--- config.mk ---
export PLATFORM = ihp-sg13g2
export DESIGN_NAME = fx2_pkt_writer
export DESIGN_NICKNAME = d
export VERILOG_FILES = /design/src/rtl/sniffer_pkg.sv /design/src/rtl/fx2_idle_timer.sv /design/src/rtl/fx2_pkt_writer.sv
export SDC_FILE = /design/constraint.sdc
export NUM_CORES = 1
export LEC_CHECK = 0
export BUFFER_PORTS_ARGS = -buffer_cell sg13g2_buf_2
export CAP_MARGIN = 20
export CORE_UTILIZATION = 43
export CTS_CLUSTER_DIAMETER = 40
export DETAILED_ROUTE_END_ITERATION = 12
export PLACE_DENSITY = 0.71
export REMOVE_ABC_BUFFERS = 1
export SKIP_LAST_GASP = 1
export SLEW_MARGIN = 20
export SYNTH_ARGS = -nofsm -noshare
export SYNTH_HDL_FRONTEND = slang
export SYNTH_HIERARCHICAL = 1
export SYNTH_SLANG_ARGS = --single-unit
--- constraint.sdc ---
create_clock -name clk_i -period 1.25 [get_ports clk_i]
set_input_delay 0.3125 -clock clk_i [delete_from_list [all_inputs] [get_ports clk_i]]
set_output_delay 0.3125 -clock clk_i [all_outputs]
set_load 0.1 [all_outputs]
--- src/rtl/sniffer_pkg.sv ---
// Shared definitions for the sniffer capture path.
//   - wr_state_e     : FX2 packet writer states (IDLE, STREAM, FLUSH, HOLD)
//   - DEF_*          : default packet geometry and timeout values
package sniffer_pkg;

    typedef enum logic [1:0] {
        ST_IDLE   = 2'd0,
        ST_STREAM = 2'd1,
        ST_FLUSH  = 2'd2,
        ST_HOLD   = 2'd3
    } wr_state_e;

    // 256 words = 512-byte high-speed bulk packet
    localparam int DEF_PKT_WORDS    = 256;
    localparam int DEF_IDLE_TIMEOUT = 4096;
    localparam int DEF_HOLDOFF      = 3;

endpackage

--- src/rtl/fx2_idle_timer.sv ---
// Saturating idle counter with clear, hold and a done flag.
// Ports:
//   clk_i     in   clock
//   reset_i   in   synchronous active-high reset
//   clear_i   in   force count to zero (priority over enable)
//   enable_i  in   count one step when not saturated; hold otherwise
//   done_o    out  count has reached LIMIT
module fx2_idle_timer
#(
    parameter int LIMIT = 4096
) (
    input  logic clk_i,
    input  logic reset_i,
    input  logic clear_i,
    input  logic enable_i,
    output logic done_o
);

    localparam int TW = $clog2(LIMIT + 1);
    localparam logic [TW-1:0] LIMIT_C = TW'(LIMIT);

    logic [TW-1:0] cnt_q, cnt_d;

    // Next count: clear wins, then saturating increment, else hold.
    always_comb begin
        cnt_d = cnt_q;
        if (clear_i) begin
            cnt_d = {TW{1'b0}};
        end else if (enable_i && (cnt_q != LIMIT_C)) begin
            cnt_d = cnt_q + TW'(1);
        end else begin
            cnt_d = cnt_q;
        end
    end

    // Count register.
    always_ff @(posedge clk_i) begin
        if (reset_i) begin
            cnt_q <= {TW{1'b0}};
        end else begin
            cnt_q <= cnt_d;
        end
    end

    assign done_o = (cnt_q == LIMIT_C);

endmodule

--- src/rtl/fx2_pkt_writer.sv ---
// Drains 16-bit words from the clock-crossing FIFO read side into the FX2
// slave FIFO, tracking the word position inside each bulk packet and closing
// short packets with PKTEND after an idle timeout or on a flush request.
// Ports:
//   clk_i       in   interface clock (ifclk)
//   reset_i     in   synchronous active-high reset
//   rd_data_i   in   FIFO head word
//   rd_valid_i  in   FIFO head valid
//   rd_en_o     out  FIFO pop (same as slwr_o)
//   flagb_i     in   FX2 FIFO full
//   flush_i     in   one-cycle flush request
//   slwr_o      out  FX2 write strobe (combinational)
//   pktend_o    out  FX2 packet end (registered, one cycle)
//   fd_o        out  FX2 data bus (pass-through of rd_data_i)
//   words_o     out  word position in the current packet
//   busy_o      out  writer not idle
module fx2_pkt_writer
    import sniffer_pkg::*;
#(
    parameter int PKT_WORDS    = DEF_PKT_WORDS,
    parameter int IDLE_TIMEOUT = DEF_IDLE_TIMEOUT,
    parameter int HOLDOFF      = DEF_HOLDOFF
) (
    input  logic                         clk_i,
    input  logic                         reset_i,
    input  logic [15:0]                  rd_data_i,
    input  logic                         rd_valid_i,
    output logic                         rd_en_o,
    input  logic                         flagb_i,
    input  logic                         flush_i,
    output logic                         slwr_o,
    output logic                         pktend_o,
    output logic [15:0]                  fd_o,
    output logic [$clog2(PKT_WORDS)-1:0] words_o,
    output logic                         busy_o
);

    localparam int WW = $clog2(PKT_WORDS);
    // Hold counter runs 0..HOLDOFF-1; the PKTEND cycle is the first of them.
    localparam int HW = (HOLDOFF > 1) ? $clog2(HOLDOFF) : 1;
    localparam logic [HW-1:0] HOLD_LAST = HW'(HOLDOFF - 1);

    wr_state_e     state_q, state_d;
    logic [WW-1:0] words_q, words_d;
    logic [HW-1:0] hold_q, hold_d;
    logic          flush_pending_q, flush_pending_d;
    logic          pktend_q, pktend_d;

    logic slwr_s;
    logic pkt_issue_s;
    logic timer_clear_s;
    logic timer_en_s;
    logic timer_done_s;

    // flush_i gates the strobe directly so a coincident word stays in the FIFO.
    assign slwr_s = rd_valid_i && !flagb_i && (state_q == ST_STREAM) &&
                    !flush_pending_q && !flush_i && !reset_i;
    assign pkt_issue_s = (state_q == ST_FLUSH) && !flagb_i;

    // Timer only runs with a partial packet outstanding and freezes in FLUSH.
    assign timer_clear_s = slwr_s || pkt_issue_s || (words_q == {WW{1'b0}});
    assign timer_en_s    = (state_q != ST_FLUSH);

    fx2_idle_timer #(
        .LIMIT    (IDLE_TIMEOUT)
    ) u_idle_timer (
        .clk_i    (clk_i),
        .reset_i  (reset_i),
        .clear_i  (timer_clear_s),
        .enable_i (timer_en_s),
        .done_o   (timer_done_s)
    );

    // State transitions, PKTEND request and holdoff count.
    always_comb begin
        state_d  = state_q;
        hold_d   = hold_q;
        pktend_d = 1'b0;
        case (state_q)
            ST_IDLE: begin
                if (flush_pending_q || timer_done_s) begin
                    state_d = ST_FLUSH;
                end else if (rd_valid_i) begin
                    state_d = ST_STREAM;
                end else begin
                    state_d = ST_IDLE;
                end
            end
            ST_STREAM: begin
                if (timer_done_s || flush_pending_q) begin
                    state_d = ST_FLUSH;
                end else if (!rd_valid_i && (words_q == {WW{1'b0}})) begin
                    state_d = ST_IDLE;
                end else begin
                    state_d = ST_STREAM;
                end
            end
            ST_FLUSH: begin
                if (!flagb_i) begin
                    pktend_d = 1'b1;
                    hold_d   = {HW{1'b0}};
                    state_d  = ST_HOLD;
                end else begin
                    state_d  = ST_FLUSH;
                end
            end
            ST_HOLD: begin
                if (hold_q == HOLD_LAST) begin
                    state_d = rd_valid_i ? ST_STREAM : ST_IDLE;
                end else begin
                    hold_d  = hold_q + HW'(1);
                end
            end
            default: begin
                state_d = ST_IDLE;
            end
        endcase
    end

    // Word position and flush latch; a flush arriving in FLUSH/HOLD is absorbed.
    always_comb begin
        words_d         = words_q;
        flush_pending_d = flush_pending_q;
        if (pkt_issue_s) begin
            words_d         = {WW{1'b0}};
            flush_pending_d = 1'b0;
        end else begin
            if (slwr_s) begin
                words_d = words_q + WW'(1);
            end else begin
                words_d = words_q;
            end
            if (flush_i && ((state_q == ST_IDLE) || (state_q == ST_STREAM))) begin
                flush_pending_d = 1'b1;
            end else begin
                flush_pending_d = flush_pending_q;
            end
        end
    end

    // State and datapath registers.
    always_ff @(posedge clk_i) begin
        if (reset_i) begin
            state_q         <= ST_IDLE;
            words_q         <= {WW{1'b0}};
            hold_q          <= {HW{1'b0}};
            flush_pending_q <= 1'b0;
            pktend_q        <= 1'b0;
        end else begin
            state_q         <= state_d;
            words_q         <= words_d;
            hold_q          <= hold_d;
            flush_pending_q <= flush_pending_d;
            pktend_q        <= pktend_d;
        end
    end

    assign fd_o     = rd_data_i;
    assign slwr_o   = slwr_s;
    assign rd_en_o  = slwr_s;
    assign pktend_o = pktend_q;
    assign words_o  = words_q;
    assign busy_o   = (state_q != ST_IDLE);

endmodule

==> results.yml, run 1 <==
layout:
  drive_gt1_share_pct: 16.45
  layout.cells.most_common_list: "27 x tiehi, 24 x dfrbpq_1, 18 x nor2_1, 18 x buf_1, 17 x buf_2"
  seqCellArea_sq_mm: 0.001328
  instances_no_fill: 231
  final_util_pct: 52.35
  finish.net_count: 253
  n_fill_cell: 368
  diodes: 0
  multi_input_area_sq_mm: 0.001232
  area_growth_pct: 18.53
  final_common_cell: "tiehi"
power:
  pwr_density_cell_mw_per_mm2: 489.1
  switching_share_pct: 15.71
  p_comb_share_pct: 6.7
  power_frac_seq_pct: 72.9
  leakage_nw: 207.2
  netSwitchingPower_mw: 0.2559
  p_clk_share_pct: 20.4
  peakVddDrop_mv: 3.558
  intPower_mw: 1.373
logic_synthesis:
  syn_inst: 182
  yosysSeqAreaShare_pct: 47.06
  synth_comb_area_leader: "simple AND/OR/NAND/NOR gates"
  ys_seq_elements: 27
  yosysWarnings: 4
  syn_area_sq_mm: 0.002811
  yosys.cell_types.count: 31
  synth_compound_area_share_pct: 9.294
  yosys.area_share.simple_pct: 28.60
  syn_area_per_cell_sq_um: 15.44
  synth_mux_area_share_pct: 3.874
  synth_xor_area_share_pct: 2.066
grt:
  grt_pass1_vias: 1305
  grt.overflow.total: 0
  grt_pass1_wl_um: 7632
  grt_antenna_before_repair: 0
  grt_usage_pct: 4.964
  grt_max_degree: 9
timing:
  final_hold_viol_count: 0
  slew_violations: 0
  fmax_mhz: 816.1
  period_share_pct: 98.02
  setup_violations: 0
  rsz0062_at_grt: "true"
  fanout_violations: 0
  skew_ps: 4.331
  worst_hold_slack_ps: 313.4
  relSlewSlack_pct: 91.26
  tightest_slew_ps: 219.1
  finalCriticalPeriod_ps: 1225
route:
  wl_per_cell_um: 19.90
  via_per_inst: 5.675
  ant_nets: 0
  wl_metal2_um: 2490
  vias: 1311
  wl_metal4_um: 116
  firstDrtPassIters: 4
  routed_wl_um: 4597
  drc: 0
  drt_iter0_drc: 76
  metal3_length_um: 1991
die:
  core_sq_mm: 0.006363
  tap_cells: 0
  die_h_um: 115.8
  start_util_pct: 44.17
  die-area_sq_mm: 0.01342
  die_x_um: 115.8
  fp-row-count: 21
  ioPinCount: 49
place:
  gp_congestion: 0.4577
  dp_cells: 218
  port_buffers: 16
  hpwlAfterDp_um: 3461
run_status:
  status: "complete, no violations"
cts:
  clk_pin_slew_ps: 50
  cts_tree: "done"
  clk_latency_ps: 200
  clkSinkCount: 27
  clock_path_buffers: 2
  cts_made_buffers: 5
  cts_max_level: 2
  clockRootBuffer: "buf_4"
  hold_buffers: 0
worst_setup_path:
  crit_buf_inv: 3
  critPathTopFamily: "buffers and inverters"
  worst-endpoint-required_ps: 940
  crit_chain: "buf_8 -> nor2b_2 -> nand4_1 -> inv_2 -> buf_16"
  startpoint_type: "input pin"
  crit_type: "in -> out"
  cp_slowest_stage_delay_ps: 190
  crit_fanout: 3
  cp_slowest_cell: "nand4_1"
  crit_path_end_kind: "primary output"
  rr_worst_depth: 9
  reg2reg_to: "u_idle_timer/cnt_q[8]$_SDFFE_PP0P_"
  r2r_slack_ps: 100
  worstPathArrival_ps: 910
  r2r_start: "state_q[1]$_SDFFE_PP0P_"
worst_hold_path:
  hold_class: "reg -> reg"
  min_delay_path_depth: 2
  hold_start: "flush_pending_q$_SDFFE_PP0P_"
  min_to: "flush_pending_q$_SDFFE_PP0P_"
run:
  maxCapViolations: 0
-- cell type report --
class                      count  share of cell area (%)
clock inverter                 1                  0.1634
inverter                       9                   1.525
clock buffer                   5                   2.179
multi-input combinational    122                   36.98
tie                           27                   5.882
sequential                    27                   39.87
timing repair buffer          40                   13.40
-- worst max-delay path by stage --
stage | slack (ps) | cells past startpoint | from | endpoint
2_1_floorplan | -490 | 5 | rd_valid_i | words_o[5]$_SDFFE_PP0P_
5_1_grt | -4 | 4 | state_q[0]$_SDFFE_PP0P_ | slwr_o
3_3_place_gp | 1 | 8 | rd_valid_i | u_idle_timer/cnt_q[8]$_SDFFE_PP0P_
3_5_place_dp | -50 | 7 | rd_valid_i | words_o[1]$_SDFFE_PP0P_
6_report | 20 | 5 | rd_valid_i | rd_en_o
4_1_cts | 9 | 4 | state_q[0]$_SDFFE_PP0P_ | slwr_o
-- cell usage after synthesis, drive strengths merged --
cell type | count | share of area (%)
a21o | 1 | 0.45
a21oi | 11 | 3.6
a22oi | 2 | 0.77
and2 | 7 | 2.3
and4 | 2 | 1.0
buf | 22 | 6.8
dfrbpq | 27 | 47
inv | 9 | 1.8
mux2 | 6 | 3.9
nand2 | 10 | 2.6
nand2b | 3 | 0.97
nand3 | 9 | 2.9
nand3b | 5 | 2.3
nand4 | 6 | 2.3
nor2 | 19 | 5.0
nor2b | 2 | 0.77
nor3 | 5 | 1.6
nor4 | 7 | 2.7
o21ai | 14 | 4.5
or2 | 2 | 0.71
or3 | 7 | 3.4
tiehi | 2 | 0.52
xnor2 | 2 | 1.0
xor2 | 2 | 1.0
-- routing by layer --
layer	GRT usage [%]	vias to the layer above	part of all wire (%)
Metal1	-	710	-
Metal2	12.72	571	54
Metal3	7.781	30	43
Metal4	0	0	2.5
Metal5	0	-	0
-- power groups by stage --
| stage | Sequential (mW) | Clock [mW] | Combinational, mW |
|---|---|---|---|
| 4_1_cts | 1.18 | 0.346 | 0.0989 |
| 2_1_floorplan | 1.21 | 0 | 0.0578 |
| 5_1_grt | 1.19 | 0.374 | 0.119 |
| 6_report | 1.19 | 0.332 | 0.109 |
| 3_5_place_dp | 1.20 | 0 | 0.0946 |
| 3_3_place_gp | 1.20 | 0 | 0.0950 |
-- worst reg2reg max path, stage delays in order (launching register included) --
cell	delay (ps)
dfrbpq_2	210
nor2_2	50
nand4_1	180
buf_1	110
buf_1	70
nand3_1	50
or2_1	100
buf_2	110
nor2_1	40
mux2_1	120
-- sequential cells by signal (all words and copies together) (netlist names) --
signal	count
state_q	2
flush_pending_q	1
words_o	8
pktend_o	1
hold_q	2
u_idle_timer/cnt_q	13
-- cells by family after synthesis --
| group | after synthesis |
|---|---|
| buffers and inverters | 31 |
| AND/OR/NAND/NOR | 84 |
| other | 2 |
| AO/OA/AOI/OAI | 28 |
| multiplexers | 6 |
| flip-flops | 27 |
| XOR/XNOR | 4 |
-- stage by stage --
stage / TNS [ps] / total power [mW] / instance area, sq um / setup slack [ps]
detailed placement: -316.2 / 1.296 / 3163 / -49.31
global placement: 0 / 1.296 / 3163 / 1.200
floorplan: -3591 / 1.266 / 2801 / -486.8
global route: -6.677 / 1.681 / 3331 / -3.871
finish: 0 / 1.629 / 3331 / 24.69
CTS: 0 / 1.629 / 3277 / 9.168
-- what timing repair did --
action / 4_1_cts / 5_1_grt
setup buffers: 4 / 3
resized for setup: 2 / 7
pin swaps: 1 / 1
setup endpoints to repair: 2 / 16
No activity file was read; power rests on OpenSTA's default activity.
==> run 2, diff against run 1 <==
Settings changed: PLACE_DENSITY 0.71 to 0.68.
Clock period 1.25 ns to 1.2 ns, I/O delays scaled along.
==> run 2 against run 1 <==
Net effect:
- clock power up 3%
- first-iteration DRC count fell by 6.6%
- die area did not move
- total power increased by 3.7%
- clock skew hardly changed
- final cell count is 2.2% higher
- via count grew 0.23%
- combinational power is essentially flat
- critical path depth stayed put
- hold slack got worse by 1.5 ps
==> results.yml, run 2 (synthesis gave the netlist of run 1 again) <==
run_status:
  status: "complete, no violations"
worst_setup_path:
  worst-endpoint-required_ps: 900
  worstPathArrival_ps: 900
  r2r_slack_ps: 70
  crit_type: "in -> out"
  crit_fanout: 3
  startpoint_type: "input pin"
  rr_worst_depth: 8
  crit_path_end_kind: "primary output"
timing:
  final_hold_viol_count: 0
  slew_violations: 0
  fanout_violations: 0
  fin_setup_tns_ps: 0
  relSlewSlack_pct: 91.39
  finalCriticalPeriod_ps: 1196
  skew_ps: 4.351
  period_share_pct: 99.69
  fmax_mhz: 835.9
  rsz0062_at_grt: "true"
  setup_violations: 0
  tightest_slew_ps: 215.8
  worst_hold_slack_ps: 311.9
place:
  port_buffers: 16
  hpwlAfterDp_um: 3671
  gp_congestion: 0.4567
  place_area_sq_mm: 0.003248
die:
  start_util_pct: 44.17
  ioPinCount: 49
  die_h_um: 115.8
  fp-row-count: 21
  tap_cells: 0
  die-area_sq_mm: 0.01342
  die_x_um: 115.8
  core_sq_mm: 0.006363
layout:
  finish.net_count: 258
  largest_register_ffs: 13
  n_fill_cell: 365
  top_register: "u_idle_timer/cnt_q"
  area_growth_pct: 20.92
  diodes: 0
  final_util_pct: 53.41
  drive_gt1_share_pct: 17.37
  fin_area_sq_mm: 0.003398
  multi_input_area_sq_mm: 0.001250
  seqCellArea_sq_mm: 0.001326
  final_common_cell: "tiehi"
  layout.cells.most_common_list: "27 x tiehi, 25 x dfrbpq_1, 21 x buf_1"
route:
  ant_nets: 0
  firstDrtPassIters: 4
  drc: 0
  wl_per_cell_um: 20.13
  vias: 1314
  drt_iter0_drc: 71
  via_per_inst: 5.568
  routed_wl_um: 4750
power:
  netSwitchingPower_mw: 0.2627
  power_frac_seq_pct: 73.3
  switching_share_pct: 15.56
  p_clk_share_pct: 20.3
  power.total_mw: 1.689
  p_comb_share_pct: 6.5
  pwr_density_cell_mw_per_mm2: 497.0
  peakVddDrop_mv: 6.355
  leakage_nw: 200.3
  intPower_mw: 1.426
grt:
  grt_max_degree: 9
  grt_pass1_vias: 1318
  grt.overflow.total: 0
  grt_pass1_wl_um: 7740
  grt_usage_pct: 5.047
  grt_antenna_before_repair: 0
run:
  maxCapViolations: 0
cts:
  clock_path_buffers: 2
  hold_buffers: 0
  clkSinkCount: 27
  cts_tree: "done"
  clockRootBuffer: "buf_4"
  clk_latency_ps: 200
  cts_made_buffers: 5
  clk_pin_slew_ps: 50
  cts_max_level: 2
worst_hold_path:
  min_delay_path_depth: 2
  hold_class: "reg -> reg"
run 2: cell count changes in the layout (fill, tap and decap cells not counted), sizes merged:
| cell | before | now |
|---|---|---|
| buf | 45 | 50 |
run 2: metrics by stage:
step	instances	worst slack, ps
2_1_floorplan	185	-524.3
3_3_place_gp	226	-35.84
3_5_place_dp	226	-67.98
4_1_cts	234	2.042
5_1_grt	236	-68.74
6_report	236	3.740
run 2: area by class of cell:
class                      instances  area share (%)
sequential                        27           39.03
multi-input combinational        122           36.79
timing repair buffer              45           14.63
tie                               27           5.766
clock buffer                       5           2.136
inverter                           9           1.495
clock inverter                     1          0.1602
run 2: worst max-delay path, cell delays in order:
cell and delay (ps):
buf_8 50, nor2b_2 100, nand4_1 190, inv_2 140, buf_16 120
run 2: what timing repair did:
item / CTS / global route
setup buffers: 2 / 2
resized for setup: 2 / 5
pin swaps: 1 / 0
endpoints found under the setup margin: 3 / 5
run 2: worst paths after layout:
kind	from	endpoint
worst min register to register	flush_pending_q$_SDFFE_PP0P_	flush_pending_q$_SDFFE_PP0P_
worst min-delay path	flush_pending_q$_SDFFE_PP0P_	flush_pending_q$_SDFFE_PP0P_
worst max register to register	state_q[1]$_SDFFE_PP0P_	words_o[4]$_SDFFE_PP0P_
worst max-delay path	rd_valid_i	rd_en_o
run 2: metal layers:
metal	track usage, %	share of wire (%)	wire length [um]	vias to the layer above
Metal3	7.337	41	1929	10
Metal5	0	0	0	-
Metal1	-	-	-	720
Metal2	13.70	59	2781	584
Metal4	0	0.82	39	0
run 2: power by group through the flow:
stage          Clock (mW)  Combinational, mW  Sequential (mW)
4_1_cts             0.360              0.104             1.24
3_3_place_gp            0              0.100             1.25
3_5_place_dp            0              0.101             1.25
2_1_floorplan           0             0.0602             1.26
5_1_grt             0.394              0.118             1.24
6_report            0.342              0.109             1.24
==> run 3, diff against run 2 <==
Settings changed: CORE_UTILIZATION 43 to 57, MAX_ROUTING_LAYER from default to Metal4, PLACE_DENSITY 0.68 to 0.87.
Clock period 1.2 ns to 1.4 ns, I/O delays scaled along.
==> run 3 against run 2 <==
Net effect:
- final area is 5.8% lower
- sequential power shrank 15%
- register-to-register slack gained 80 ps
- combinational power decreased by 21%
- clock skew is 3.5 ps lower
- count of clock-buffer cells in the layout stayed put
- non-clock buffer count is 16 lower
- routed wire length is 1.3% higher
- via count fell by 1.7%
- utilization is 14 points higher
- critical path type unchanged
- largest power group unchanged
==> results.yml, run 3 (synthesis gave the netlist of run 1 again) <==
route:
  ant_nets: 0
  firstDrtPassIters: 4
  via_per_inst: 5.873
  wl_per_cell_um: 21.88
  drt_iter0_drc: 92
  routed_wl_um: 4813
  drc: 0
  vias: 1292
place:
  dp_cells: 213
  gp_congestion: 0.6506
  place_area_sq_mm: 0.003114
  port_buffers: 16
  hpwlAfterDp_um: 3821
die:
  die-area_sq_mm: 0.01107
  die_h_um: 105.2
  die_x_um: 105.2
  start_util_pct: 59.35
  tap_cells: 0
  fp-row-count: 18
  ioPinCount: 49
  core_sq_mm: 0.004736
layout:
  layout.cells.most_common_list: "27 x dfrbpq_1, 27 x tiehi, 18 x nor2_1"
  fin_area_sq_mm: 0.003201
  top_register: "u_idle_timer/cnt_q"
  diodes: 0
  finish.net_count: 242
  instances_no_fill: 220
  largest_register_ffs: 13
  drive_gt1_share_pct: 14.09
  area_growth_pct: 13.88
cts:
  clock_path_buffers: 2
  clockRootBuffer: "buf_4"
  cts_tree: "done"
  clk_pin_slew_ps: 50
  clk_latency_ps: 190
  cts_made_buffers: 5
  cts_max_level: 2
  clkSinkCount: 27
  hold_buffers: 0
power:
  pwr_density_cell_mw_per_mm2: 448.5
  power_frac_seq_pct: 73.7
  intPower_mw: 1.214
  switching_share_pct: 15.44
  p_comb_share_pct: 6.0
  netSwitchingPower_mw: 0.2217
  leakage_nw: 111.4
  p_clk_share_pct: 20.3
  peakVddDrop_mv: 5.158
  power.total_mw: 1.436
grt:
  grt_max_degree: 9
  grt_pass1_vias: 1290
  grt_pass1_wl_um: 7747
  grt_usage_pct: 8.992
  grt.overflow.total: 0
  grt_antenna_before_repair: 0
timing:
  period_share_pct: 93.45
  setup_violations: 0
  tightest_slew_ps: 321.1
  rsz0062_at_grt: "false"
  skew_ps: 0.8107
  finalCriticalPeriod_ps: 1308
  fmax_mhz: 764.3
  worst_hold_slack_ps: 318.0
  slew_violations: 0
  fanout_violations: 0
  relSlewSlack_pct: 87.20
  final_hold_viol_count: 0
  fin_setup_tns_ps: 0
worst_hold_path:
  hold_class: "reg -> reg"
worst_setup_path:
  cp_slowest_cell: "nand4_1"
  cp_slowest_stage_delay_ps: 180
  crit_type: "in -> out"
  worstPathArrival_ps: 960
  worst-endpoint-required_ps: 1050
  crit_path_end_kind: "primary output"
  crit_fanout: 3
  crit_chain: "buf_2 -> nor2b_2 -> nand4_1 -> inv_2 -> buf_16"
  startpoint_type: "input pin"
run_status:
  status: "complete, no violations"
run:
  maxCapViolations: 0
run 3: cell count changes in the layout (fill, tap and decap cells not counted), sizes merged:
cell  previous run  this run
buf             50        34
run 3: routing by layer:
layer | global-route usage, % | routed length (um) | up-vias
Metal2 | 17.47 | 2686 | 576
Metal5 | - | 0 | -
Metal3 | 9.312 | 1974 | 33
Metal1 | - | - | 683
Metal4 | 0.08889 | 151 | 0
run 3: power groups by stage:
stage	Sequential, mW	Clock, mW	Combinational [mW]
final	1.06	0.291	0.0866
after global routing	1.06	0.333	0.0940
after CTS	1.06	0.304	0.0841
after floorplan	1.08	0	0.0516
after global placement	1.07	0	0.0813
after detailed placement	1.07	0	0.0839
run 3: per-stage QoR:
stage / worst slack, ps / utilization (%)
6_report: 91.65 / 67.59
5_1_grt: 38.30 / 67.59
4_1_cts: 41.40 / 67.39
3_5_place_dp: 35.23 / 65.75
3_3_place_gp: 73.77 / 65.75
2_1_floorplan: -374.3 / -
run 3: worst paths after layout:
check	to	start	cells past startpoint	slack [ps]
setup / recovery	rd_en_o	rd_valid_i	5	90
hold / removal	flush_pending_q$_SDFFE_PP0P_	flush_pending_q$_SDFFE_PP0P_	2	320
setup reg to reg	u_idle_timer/cnt_q[8]$_SDFFE_PP0P_	state_q[1]$_SDFFE_PP0P_	5	150
hold reg to reg	flush_pending_q$_SDFFE_PP0P_	flush_pending_q$_SDFFE_PP0P_	2	320
run 3: worst max-delay path: cells and delay by family:
family	cells	cell delay, ps
buffers and inverters	3	320
and+or+nand+nor	2	280
run 3: cell type report:
class                           instances  area (sq um)
Clock buffer                            5         72.58
Tie cell                               27         196.0
Clock inverter                          1         5.443
Multi-Input combinational cell        122          1232
Inverter                                9         50.80
Timing Repair Buffer                   29         321.1
Sequential cell                        27          1323
Fill cell                             235          1535
run 3: timing repair:
action,4_1_cts,5_1_grt
endpoints found under the hold margin,0,0
resized for setup,0,1
setup endpoints to repair,0,2
setup buffers,0,1
